[config.mk]
export PLATFORM = ihp-sg13g2
export DESIGN_NAME = imem_loader
export DESIGN_NICKNAME = d
export VERILOG_FILES = /design/src/rtl/imem_loader.sv
export SDC_FILE = /design/constraint.sdc
export NUM_CORES = 1
export LEC_CHECK = 0
export BUFFER_PORTS_ARGS = -buffer_cell sg13g2_buf_2
export CORE_AREA = 20 20 161 164
export CTS_CLUSTER_DIAMETER = 40
export DETAILED_ROUTE_END_ITERATION = 6
export DIE_AREA = 0 0 181 184
export PLACE_DENSITY_LB_ADDON = 0.12
export SLEW_MARGIN = 20
export SYNTH_ARGS = -nofsm -noshare
export SYNTH_HDL_FRONTEND = slang
export SYNTH_SLANG_ARGS = --single-unit
[constraint.sdc]
create_clock -name clk -period 1.64 [get_ports clk]
set_clock_uncertainty 0.05 [all_clocks]
set_input_delay 0 -clock clk [delete_from_list [all_inputs] [get_ports clk]]
set_output_delay 0 -clock clk [all_outputs]
set_load 0.01 [all_outputs]
[src/rtl/imem_loader.sv]
`default_nettype none
`timescale 1ns/1ps
// ============================================================================
//  Module   : imem_loader
//  Purpose  : Boot-time instruction memory writer. Parses a framed host byte
//             stream (sync, 16-bit word count, little-endian words, XOR
//             checksum), writes each word to sequential word addresses and
//             releases the core from reset once the frame checksum matches.
//  Revision : 1.0  initial release
// ============================================================================
module imem_loader #(
    parameter int unsigned DEPTH_WORDS = 64,
    parameter logic [31:0] BASE_ADDR   = 32'h0000_0000,
    parameter logic [7:0]  SYNC_BYTE   = 8'hA5
) (
    input  logic        clk,
    input  logic        rst,          // asynchronous, active low
    input  logic [7:0]  byte_in,
    input  logic        byte_valid,
    output logic        byte_ready,
    input  logic        reload,
    output logic        imem_we,
    output logic [31:0] imem_addr,
    output logic [31:0] imem_wdata,
    output logic        core_rst_n,
    output logic        done,
    output logic        error
);

    typedef enum logic [2:0] {
        S_IDLE   = 3'd0,
        S_LEN_LO = 3'd1,
        S_LEN_HI = 3'd2,
        S_DATA   = 3'd3,
        S_CHECK  = 3'd4,
        S_DONE   = 3'd5,
        S_ERR    = 3'd6
    } state_t;

    localparam logic [31:0] c_DEPTH = 32'(DEPTH_WORDS);

    state_t      r_state;
    logic [7:0]  r_len_lo;
    logic [15:0] r_len;
    logic [15:0] r_word_cnt;
    logic [1:0]  r_byte_idx;
    logic [23:0] r_asm;        // lanes 0..2; lane 3 goes straight to the write data
    logic [7:0]  r_chk;
    logic        r_we;
    logic [31:0] r_addr;
    logic [31:0] r_wdata;
    logic        r_done;
    logic        r_error;
    logic        r_core_rst_n;

    logic        w_accept;
    logic [15:0] w_len_full;
    logic        w_len_too_big;
    logic [15:0] w_word_next;
    logic [31:0] w_word_addr;
    logic        w_ready_state;

    // Stream is accepted in every state except the two terminal ones; the
    // reset term keeps byte_ready low while rst is asserted.
    assign w_ready_state = (r_state != S_DONE) && (r_state != S_ERR);
    assign byte_ready    = rst & w_ready_state;
    assign w_accept      = byte_valid & byte_ready;

    assign w_len_full    = {byte_in, r_len_lo};
    assign w_len_too_big = ({16'd0, w_len_full} > c_DEPTH);
    assign w_word_next   = r_word_cnt + 16'd1;
    assign w_word_addr   = BASE_ADDR + {14'd0, r_word_cnt, 2'b00};

    assign imem_we    = r_we;
    assign imem_addr  = r_addr;
    assign imem_wdata = r_wdata;
    assign done       = r_done;
    assign error      = r_error;
    assign core_rst_n = r_core_rst_n;

    // Frame parser, word assembly, write port and status outputs.
    always_ff @(posedge clk or negedge rst) begin
        if (!rst) begin
            r_state      <= S_IDLE;
            r_len_lo     <= 8'd0;
            r_len        <= 16'd0;
            r_word_cnt   <= 16'd0;
            r_byte_idx   <= 2'd0;
            r_asm        <= 24'd0;
            r_chk        <= 8'd0;
            r_we         <= 1'b0;
            r_addr       <= BASE_ADDR;
            r_wdata      <= 32'd0;
            r_done       <= 1'b0;
            r_error      <= 1'b0;
            r_core_rst_n <= 1'b0;
        end else begin
            // Write strobe is a single-cycle pulse per assembled word.
            r_we <= 1'b0;
            unique case (r_state)
                S_IDLE: begin
                    if (w_accept && (byte_in == SYNC_BYTE)) begin
                        r_state <= S_LEN_LO;
                        r_chk   <= 8'd0;   // every frame starts a fresh checksum
                    end
                end
                S_LEN_LO: begin
                    if (w_accept) begin
                        r_len_lo <= byte_in;
                        r_state  <= S_LEN_HI;
                    end
                end
                S_LEN_HI: begin
                    if (w_accept) begin
                        r_len      <= w_len_full;
                        r_word_cnt <= 16'd0;
                        r_byte_idx <= 2'd0;
                        if (w_len_full == 16'd0) begin
                            r_state <= S_CHECK;
                        end else if (w_len_too_big) begin
                            r_state <= S_ERR;
                            r_error <= 1'b1;
                        end else begin
                            r_state <= S_DATA;
                        end
                    end
                end
                S_DATA: begin
                    if (w_accept) begin
                        r_chk      <= r_chk ^ byte_in;
                        r_byte_idx <= r_byte_idx + 2'd1;
                        case (r_byte_idx)
                            2'd0: r_asm[7:0]   <= byte_in;
                            2'd1: r_asm[15:8]  <= byte_in;
                            2'd2: r_asm[23:16] <= byte_in;
                            2'd3: begin
                                r_we       <= 1'b1;
                                r_wdata    <= {byte_in, r_asm};
                                r_addr     <= w_word_addr;
                                r_word_cnt <= w_word_next;
                                if (w_word_next == r_len) begin
                                    r_state <= S_CHECK;
                                end
                            end
                        endcase
                    end
                end
                S_CHECK: begin
                    if (w_accept) begin
                        if (byte_in == r_chk) begin
                            r_state      <= S_DONE;
                            r_done       <= 1'b1;
                            r_core_rst_n <= 1'b1;
                        end else begin
                            r_state <= S_ERR;
                            r_error <= 1'b1;
                        end
                    end
                end
                S_DONE: begin
                    if (reload) begin
                        r_state      <= S_IDLE;
                        r_done       <= 1'b0;
                        r_core_rst_n <= 1'b0;
                        r_chk        <= 8'd0;
                    end
                end
                S_ERR: begin
                    if (reload) begin
                        r_state <= S_IDLE;
                        r_error <= 1'b0;
                    end
                end
                default: begin
                    r_state <= S_IDLE;
                end
            endcase
        end
    end

endmodule
`default_nettype wire
==> results of run 1 <==
-- worst max-delay path: stages (launching register included) --
cell and delay (ns):
dfrbpq_2 0.21, nand4_1 0.14, buf_2 0.12, nor3_2 0.15, buf_2 0.14, nand2_2 0.07, xnor2_1 0.09, nand3b_1 0.12
nor4_2 0.15, buf_2 0.13, a21o_1 0.11
-- state kept, by name, indices dropped and copies added, names as in the netlist --
name and flops:
error 1, imem_we 1, r_chk 8, r_len_lo 8
r_word_cnt 16, r_byte_idx 2, r_asm 24, imem_addr 16
r_len 16, imem_wdata 32, r_state 3, core_rst_n 1
-- report_power, final --
group,internal (mW),switching (mW)
combinational,0.735,0.619
sequential,5.09,0.352
clock,2.88,1.14
-- synth_stat cells --
cell      count  area (µm²)
a21o_1        8       101.6
a21oi_1      19       172.4
a22oi_1       5       54.24
and2_1        3       27.22
and3_1        2       25.40
and4_1        1       14.52
buf_1        39       283.0
buf_16        1       45.36
buf_2        13       117.9
buf_4         8       116.1
buf_8         3       70.76
dfrbpq_1    128        6271
inv_1        11       59.88
inv_2         1       7.258
mux2_1       98        1778
mux4_1        1       38.10
nand2_1      27       196.0
nand2_2       1       10.89
nand2b_1     22       199.6
nand3_1      11       99.79
nand3b_1      6       76.20
nand4_1       7       76.20
nor2_1       31       225.0
nor2_2        2       21.77
nor2b_1       8       72.58
nor3_1       12       108.9
nor3_2        2       32.66
nor4_1        6       65.32
nor4_2        3       65.32
o21ai_1      55       499.0
or2_1         4       36.29
or4_1         2       29.03
tielo         1       7.258
xnor2_1      12       174.2
xor2_1       12       174.2
-- kinds of logic after synthesis --
group / count (synthesis)
compound gates: 87
xor+xnor: 24
buf+inv: 76
flops: 128
mux: 99
other cells: 1
simple gates: 150
-- routing by layer --
| layer | vias to the layer above | part of all wire [%] | GRT usage, % |
|---|---|---|---|
| Metal5 | - | 0.091 | 0 |
| Metal4 | 3 | 2.5 | 0 |
| Metal3 | 91 | 45 | 13.42 |
| Metal2 | 2134 | 52 | 21.43 |
| Metal1 | 2340 | - | - |
-- layout make-up --
type / count / area share, %
clock buffers: 49 / 11.01
flip-flops and latches: 128 / 45.91
inverters: 12 / 0.4912
multi-input cells: 360 / 32.04
tie cells: 16 / 0.8497
repair buffers: 156 / 9.705
-- repair_timing --
item	in CTS	in global routing
setup buffers	0	10
setup endpoints to repair	0	3
hold buffers	6	0
endpoints found under the hold margin	14	0
gates resized for setup	0	4
-- worst max path at each step --
| stage | startpoint | to | slack [ns] | depth (start not counted) |
|---|---|---|---|---|
| floorplan | r_word_cnt[4]$_DFFE_PN0P_ | r_state[2]$_DFFE_PN0P_ | 0.15 | 8 |
| global placement | r_word_cnt[5]$_DFFE_PN0P_ | r_state[2]$_DFFE_PN0P_ | 0.11 | 7 |
| detailed placement | r_word_cnt[2]$_DFFE_PN0P_ | r_state[2]$_DFFE_PN0P_ | 0.04 | 8 |
| CTS | r_word_cnt[5]$_DFFE_PN0P_ | r_state[2]$_DFFE_PN0P_ | 0.02 | 7 |
| global route | r_word_cnt[8]$_DFFE_PN0P_ | r_state[2]$_DFFE_PN0P_ | -0.08 | 10 |
| finish | r_word_cnt[8]$_DFFE_PN0P_ | r_state[2]$_DFFE_PN0P_ | 0.04 | 10 |
==> impl_metrics.csv, run 1 <==
group,metric,value,unit
logic_synthesis,synthXorXnorAreaFrac,3.069,%
logic_synthesis,muxShareOfSynthArea,16.00,%
drt,metal4_length,526,µm
cts,clock_sinks,128,
floorplan,die_w,181,µm
timing,worst_slew_pin_slew,0.2755,ns
global_routing,grt_max_degree,17,
final_layout,final_area,13670,µm²
global_routing,grt_pass1_wl,32.08,mm
final_layout,multi_input_area,4378,µm²
drt,dr_total_vias,4568,
timing,setup_slack,0.03619,ns
logic_synthesis,synth_comb_area_leader,"multiplexers",
cts,tritoncts,"built",
global_routing,grt_pass1_vias,4651,
place,place_area,11980,µm²
hold_path,min-delay-start,"byte_in[4]",
place,port_buffers,64,
place,placed_cells,656,
timing,fmax,623.5,MHz
setup_path,critPathArrivalTime,1.79,ns
timing,setup_viol,0,
logic_synthesis,synth.yosys.warnings,1,
power,p_leak,484.0,nW
outcome,failed_checks,"max-fanout violations",
floorplan,die_h,184,µm
place,gp_congestion,0.5321,
cts,cts_buffer_depth,3,
logic_synthesis,synth-seq-cells,128,
floorplan,start_util,57.72,%
final_layout,ff_latch_area,6274,µm²
final_layout,n_fill_cell,865,
drt,ant_nets,0,
global_routing,grt_remaining_overflow,0,
timing,drv_slew,0,
setup_path,required,1.83,ns
global_routing,grt_use_total,8.471,%
setup_path,rr_endpoint,"r_state[2]$_DFFE_PN0P_",
floorplan,die_area,33300,µm²
final_layout,final_common_cell,"dfrbpq_1",
run,maxCapViolations,0,
timing,min_period,1.604,ns
drt,drc,0,
timing,hold_violations,0,
final_layout,final_nets,735,
final_layout,fin_cells,721,
setup_path,reg2reg_setup_slack,0.04,ns
global_routing,antenna_found_initial,0,
cts,path_clk_slew,0.02,ns
final_layout,final_cell_mix,"dfrbpq_1, mux2_1, buf_2, buf_1, o21ai_1",
logic_synthesis,synth_area_per_cell,20.09,µm²
timing,worst_hold_slack,0.03339,ns
power,cellPowerDensity,791.2,nW/µm²
setup_path,critPathLaunchType,"register",
final_layout,post-route-util,69.48,%
timing,slew_headroom,89.01,%
drt,dr_wl_metal3,9.436,mm
cts,insertion_delay,0.36,ns
power,ir_drop,9.362,mV
floorplan,row_count,37,
drt,drt-initial-drc-count,176,
setup_path,endpoint_kind,"register",
drt,wl_per_cell,29.12,µm
final_layout,drive_above_1_share,19.14,%
place,dp_hpwl,15.16,mm
power,totalPowerFinal,10.81,mW
logic_synthesis,synth_cell_types,35,
cts,cts-root-buf,"buf_8",
final_layout,n_antenna_cell,0,
logic_synthesis,yosys.area_share.simple,12.18,%
outcome,status,"finished with violations",
logic_synthesis,syn-instance-count,565,
hold_path,hold_end,"r_chk[4]$_DFFE_PN0P_",
setup_path,crit_fanout,6,
cts,numCtsBuffers,49,
place,pre_cts_slack,0.03837,ns
logic_synthesis,ys_seq_area_share,55.24,%
logic_synthesis,synth_area,11350,µm²
logic_synthesis,synth_compound_area_share,7.286,%
hold_path,hp-class,"input pin to register",
drt,avgViaCountPerCell,6.336,
drt,wirelength_metal2,11.01,mm
setup_path,reg2regPathDepth,10,
timing,fin_tns_setup,0,ns
hold_path,holdPathStages,4,
floorplan,io_pins,81,
timing,drv_fanout,1,
floorplan,core_area,19670,µm²
timing,finalCritPeriodShare,97.79,%
drt,routed_wl,20.99,mm
floorplan,tap_cells,0,
cts,cts-htree-levels,5,
setup_path,crit_type,"register to register",
drt,drtPass1Iterations,4,
setup_path,reg2reg_from,"r_word_cnt[8]$_DFFE_PN0P_",
final_layout,area_delta_synth_final,20.38,%
Power figures use the tool's default switching activity.
==> run 2: changes to the inputs <==
Settings changed: RECOVER_POWER set to 50, TNS_END_PERCENT set to 30.
==> impl_metrics.csv, run 2 (synthesis results as in run 1) <==
group,metric,value,unit
outcome,status,"finished with violations",
outcome,failed_checks,"max-fanout violations",
setup_path,slowest_delay,0.21,ns
global_routing,grt_remaining_overflow,0,
floorplan,start_util,57.72,%
setup_path,required,1.83,ns
hold_path,hp-class,"input pin to register",
cts,numCtsBuffers,49,
drt,dr_total_vias,4541,
timing,slew_headroom,89.00,%
timing,drv_slew,0,
setup_path,cpMostUsedCell,"buf_2",
floorplan,row_count,37,
floorplan,io_pins,81,
cts,clock_sinks,128,
cts,tritoncts,"built",
power,cellPowerDensity,796.3,nW/µm²
setup_path,cpLargestDelayFamily,"simple AND/OR/NAND/NOR gates",
timing,finalCritPeriodShare,97.40,%
drt,drtPass1Iterations,4,
global_routing,grt_use_total,8.471,%
run,maxCapViolations,0,
global_routing,grt_pass1_wl,32.08,mm
timing,drv_fanout,1,
timing,setup_viol,0,
power,p_leak,483.8,nW
timing,setup_slack,0.04270,ns
drt,drc,0,
floorplan,tap_cells,0,
timing,worst_slew_pin_slew,0.2759,ns
timing,fmax,626.1,MHz
final_layout,final_nets,735,
final_layout,n_antenna_cell,0,
place,dp_hpwl,15.16,mm
drt,routed_wl,20.92,mm
drt,drt-initial-drc-count,165,
place,gp_congestion,0.5321,
final_layout,area_delta_synth_final,19.53,%
setup_path,endpoint_kind,"register",
cts,cts-root-buf,"buf_8",
power,ir_drop,9.318,mV
timing,fin_tns_setup,0,ns
final_layout,largest_reg_flops,32,
drt,ant_nets,0,
drt,wl_per_cell,29.02,µm
setup_path,crit_path_top_delay_cell,"dfrbpq_2",
final_layout,final_cell_mix,"dfrbpq_1, buf_1, mux2_1, o21ai_1, buf_8",
cts,cts-htree-levels,5,
drt,avgViaCountPerCell,6.298,
power,totalPowerFinal,10.81,mW
final_layout,final_area,13570,µm²
timing,min_period,1.597,ns
floorplan,die_h,184,µm
setup_path,critPathLaunchType,"register",
timing,hold_violations,0,
place,place_area,11980,µm²
final_layout,drive_above_1_share,11.79,%
cts,cts_buffer_depth,3,
setup_path,crit_type,"register to register",
cts,insertion_delay,0.36,ns
floorplan,die_area,33300,µm²
setup_path,crit_fanout,6,
setup_path,cp_cell_sequence,"nand4_1 -> buf_2 -> nor3_2 -> buf_2 -> nand2_2 -> xnor2_1 -> nand3b_1 -> nor4_2 -> buf_2 -> a21o_1",
timing,worst_hold_slack,0.03032,ns
place,port_buffers,64,
floorplan,core_area,19670,µm²
cts,path_clk_slew,0.02,ns
global_routing,antenna_found_initial,0,
setup_path,crit_buf_inv,3,
setup_path,critPathArrivalTime,1.79,ns
place,pre_cts_slack,0.03837,ns
global_routing,grt_pass1_vias,4651,
global_routing,grt_max_degree,17,
floorplan,die_w,181,µm
[run 2: changes by cell type in the layout (fill, tap and decap cells not counted)]
cell and change:
buf_2 -53, buf_1 +53
[run 2: cell type report]
class                           count  area (µm²)
Fill cell                         889        6100
Clock buffer                       49        1504
Inverter                           12       67.13
Multi-Input combinational cell    360        4378
Sequential cell                   128        6274
Timing Repair Buffer              156        1230
Tie cell                           16       116.1
[run 2: power by group]
group,internal (mW),switching (mW)
Clock,2.88,1.13
Combinational,0.730,0.617
Sequential,5.09,0.351
[run 2: per-layer routing]
layer,wire length [µm],global-route usage (%),vias up
Metal1,-,-,2335
Metal2,10860,21.43,2100
Metal3,9419,13.42,106
Metal4,645,0,0
Metal5,0,0,-
[run 2: final timing paths]
| kind | cells past startpoint | slack [ns] | from | end |
|---|---|---|---|---|
| max reg2reg | 10 | 0.04 | r_word_cnt[8]$_DFFE_PN0P_ | r_state[2]$_DFFE_PN0P_ |
| min | 4 | 0.03 | byte_in[1] | r_chk[1]$_DFFE_PN0P_ |
| min reg2reg | 2 | 0.24 | imem_addr[5]$_DFFE_PN0P_ | imem_addr[5]$_DFFE_PN0P_ |
| min in group asynchronous | 2 | 0.06 | rst | core_rst_n$_DFFE_PN0P_ |
| max in group asynchronous | 6 | 0.56 | rst | r_asm[7]$_DFFE_PN0P_ |
| max | 10 | 0.04 | r_word_cnt[8]$_DFFE_PN0P_ | r_state[2]$_DFFE_PN0P_ |
[run 2: through the flow]
step	util, %	std cells
2_1_floorplan	-	580
3_3_place_gp	60.88	656
3_5_place_dp	60.88	656
4_1_cts	69.03	711
5_1_grt	68.99	721
6_report	68.99	721
[run 2: what timing repair did]
action                                  4_1_cts  5_1_grt
endpoints found under the setup margin        0        3
endpoints found under the hold margin        14        0
setup buffers                                 0       10
resized for setup                             0        4
hold buffers                                  6        0
[run 2: worst reg2reg max path, delay by kind of cell (launching register included)]
family                    cells  stage delay (ns)
and+or+nand+nor               5             0.63
buffers and inverters         3             0.39
DFF                           1             0.21
AOI/OAI and AO/OA             1             0.11
xor gates and xnor gates      1             0.09
==> run 3: changes to the inputs <==
Settings changed: ABC_CLOCK_PERIOD_IN_PS set to 1720.
Clock period 1.64 ns to 1.72 ns, I/O delays scaled along.
==> impl_metrics.csv, run 3 (synthesis results as in run 1) <==
group,metric,value,unit
setup_path,critPathArrivalTime,1.75,ns
final_layout,post-route-util,68.72,%
drt,metal4_length,635,µm
drt,wl_per_cell,28.86,µm
floorplan,start_util,57.72,%
power,p_sw_share,19.40,%
floorplan,core_area,19670,µm²
power,ir_drop,10.13,mV
timing,setup_viol,0,
power,seqPwrFrac,50.3,%
timing,worst_hold_slack,0.007376,ns
global_routing,grt_use_total,8.574,%
setup_path,endpoint_kind,"register",
drt,routed.top_layer,"Metal4",
drt,ant_nets,0,
timing,slew_headroom,88.40,%
cts,cts_buffer_depth,3,
place,port_buffers,64,
setup_path,reg2reg_setup_slack,0.17,ns
floorplan,die_w,181,µm
floorplan,row_count,37,
cts,cts-htree-levels,5,
setup_path,crit_fanout,5,
cts,insertion_delay,0.37,ns
power,cellPowerDensity,761.7,nW/µm²
setup_path,reg2reg_from,"r_word_cnt[11]$_DFFE_PN0P_",
place,pre_cts_slack,0.1314,ns
timing,min_period,1.551,ns
global_routing,grt_pass1_vias,4744,
setup_path,required,1.91,ns
cts,numCtsBuffers,49,
drt,drc,0,
final_layout,n_fill_cell,877,
floorplan,die_area,33300,µm²
floorplan,tap_cells,0,
cts,cts-root-buf,"buf_8",
timing,hold_violations,0,
cts,tritoncts,"built",
timing,setup_slack,0.1688,ns
final_layout,area_delta_synth_final,19.07,%
final_layout,multi_input_area,4378,µm²
global_routing,grt_pass1_wl,32.52,mm
drt,routed_wl,20.61,mm
setup_path,reg2regPathDepth,9,
power,p_leak,490.3,nW
timing,finalCritPeriodShare,90.19,%
final_layout,n_antenna_cell,0,
power,totalPowerFinal,10.30,mW
drt,drtPass1Iterations,4,
drt,drt-initial-drc-count,182,
global_routing,antenna_found_initial,0,
final_layout,ff_latch_area,6271,µm²
hold_path,min-delay-start,"byte_in[3]",
power,pwr-share-comb,12.5,%
floorplan,io_pins,81,
power,pwr-share-clk,37.1,%
final_layout,final_common_cell,"dfrbpq_1",
cts,clock_sinks,128,
place,gp_congestion,0.5301,
timing,drv_slew,0,
outcome,status,"finished with violations",
final_layout,drive_above_1_share,10.64,%
timing,fmax,644.7,MHz
final_layout,largest_reg_flops,32,
floorplan,die_h,184,µm
drt,avgViaCountPerCell,6.290,
global_routing,grt_remaining_overflow,0,
hold_path,hold_end,"r_chk[3]$_DFFE_PN0P_",
power,p_sw,1.998,mW
timing,drv_fanout,1,
timing,rsz0062_at_grt,"no",
timing,worst_slew_pin_slew,0.2909,ns
hold_path,hp-class,"input pin to register",
drt,wirelength_metal2,10.94,mm
global_routing,grt_max_degree,17,
setup_path,crit_type,"register to register",
drt,dr_wl_metal3,9.034,mm
final_layout,final_nets,728,
power,p_int,8.298,mW
hold_path,holdPathStages,4,
outcome,failed_checks,"max-fanout violations",
final_layout,final_cell_mix,"dfrbpq_1, buf_1, mux2_1, o21ai_1, buf_8",
run,maxCapViolations,0,
cts,path_clk_slew,0.02,ns
setup_path,critPathLaunchType,"register",
drt,dr_total_vias,4491,
timing,fin_tns_setup,0,ns
setup_path,rr_endpoint,"r_state[2]$_DFFE_PN0P_",
place,dp_hpwl,15.46,mm
## run 3: power by group through the flow
stage / Sequential [mW] / Combinational, mW / Clock (mW)
2_1_floorplan: 5.08 / 1.04 / 0
3_3_place_gp: 5.19 / 1.22 / 0
3_5_place_dp: 5.21 / 1.27 / 0
4_1_cts: 5.18 / 1.29 / 3.85
5_1_grt: 5.23 / 1.41 / 3.99
6_report: 5.18 / 1.29 / 3.82
## run 3: worst max-delay path: stages (launching register included)
cell,delay [ns]
dfrbpq_1,0.23
nand4_1,0.20
nor3_2,0.17
buf_1,0.11
mux2_1,0.17
nor4_2,0.10
a21oi_1,0.07
nor4_2,0.12
buf_2,0.12
a21o_1,0.10
## run 3: per-stage QoR
stage	instance area, µm²	std cells
after CTS	13580	711
after floorplan	11460	580
after global routing	13520	714
final	13520	714
after global placement	11980	656
after detailed placement	11980	656
## run 3: layout make-up
cell class | instances | area share (%)
multi-input cells | 360 | 32.39
repair buffers | 149 | 8.738
inverters | 12 | 0.4966
tie cells | 16 | 0.8591
flip-flops and latches | 128 | 46.39
clock buffers | 49 | 11.13
## run 3: worst max path at each step
| stage | start | end | slack (ns) | depth (start not counted) |
|---|---|---|---|---|
| floorplan | r_word_cnt[4]$_DFFE_PN0P_ | r_state[2]$_DFFE_PN0P_ | 0.23 | 8 |
| global placement | r_word_cnt[2]$_DFFE_PN0P_ | r_state[2]$_DFFE_PN0P_ | 0.18 | 7 |
| detailed placement | r_word_cnt[5]$_DFFE_PN0P_ | r_state[2]$_DFFE_PN0P_ | 0.13 | 7 |
| CTS | r_word_cnt[5]$_DFFE_PN0P_ | r_state[2]$_DFFE_PN0P_ | 0.12 | 7 |
| global route | r_word_cnt[11]$_DFFE_PN0P_ | r_state[2]$_DFFE_PN0P_ | 0.02 | 9 |
| finish | r_word_cnt[11]$_DFFE_PN0P_ | r_state[2]$_DFFE_PN0P_ | 0.17 | 9 |
## run 3: what timing repair did
item | CTS | global route
gates resized for setup | 0 | 2
setup buffers | 0 | 3
endpoints found under the setup margin | 0 | 1
hold endpoints to repair | 14 | 0
hold buffers | 6 | 0
## run 3: layer usage
layer   global-route usage (%)  vias up
Metal5                       0        -
Metal4                  0.3569        0
Metal3                   13.12      109
Metal2                   21.95     2056
Metal1                       -     2326
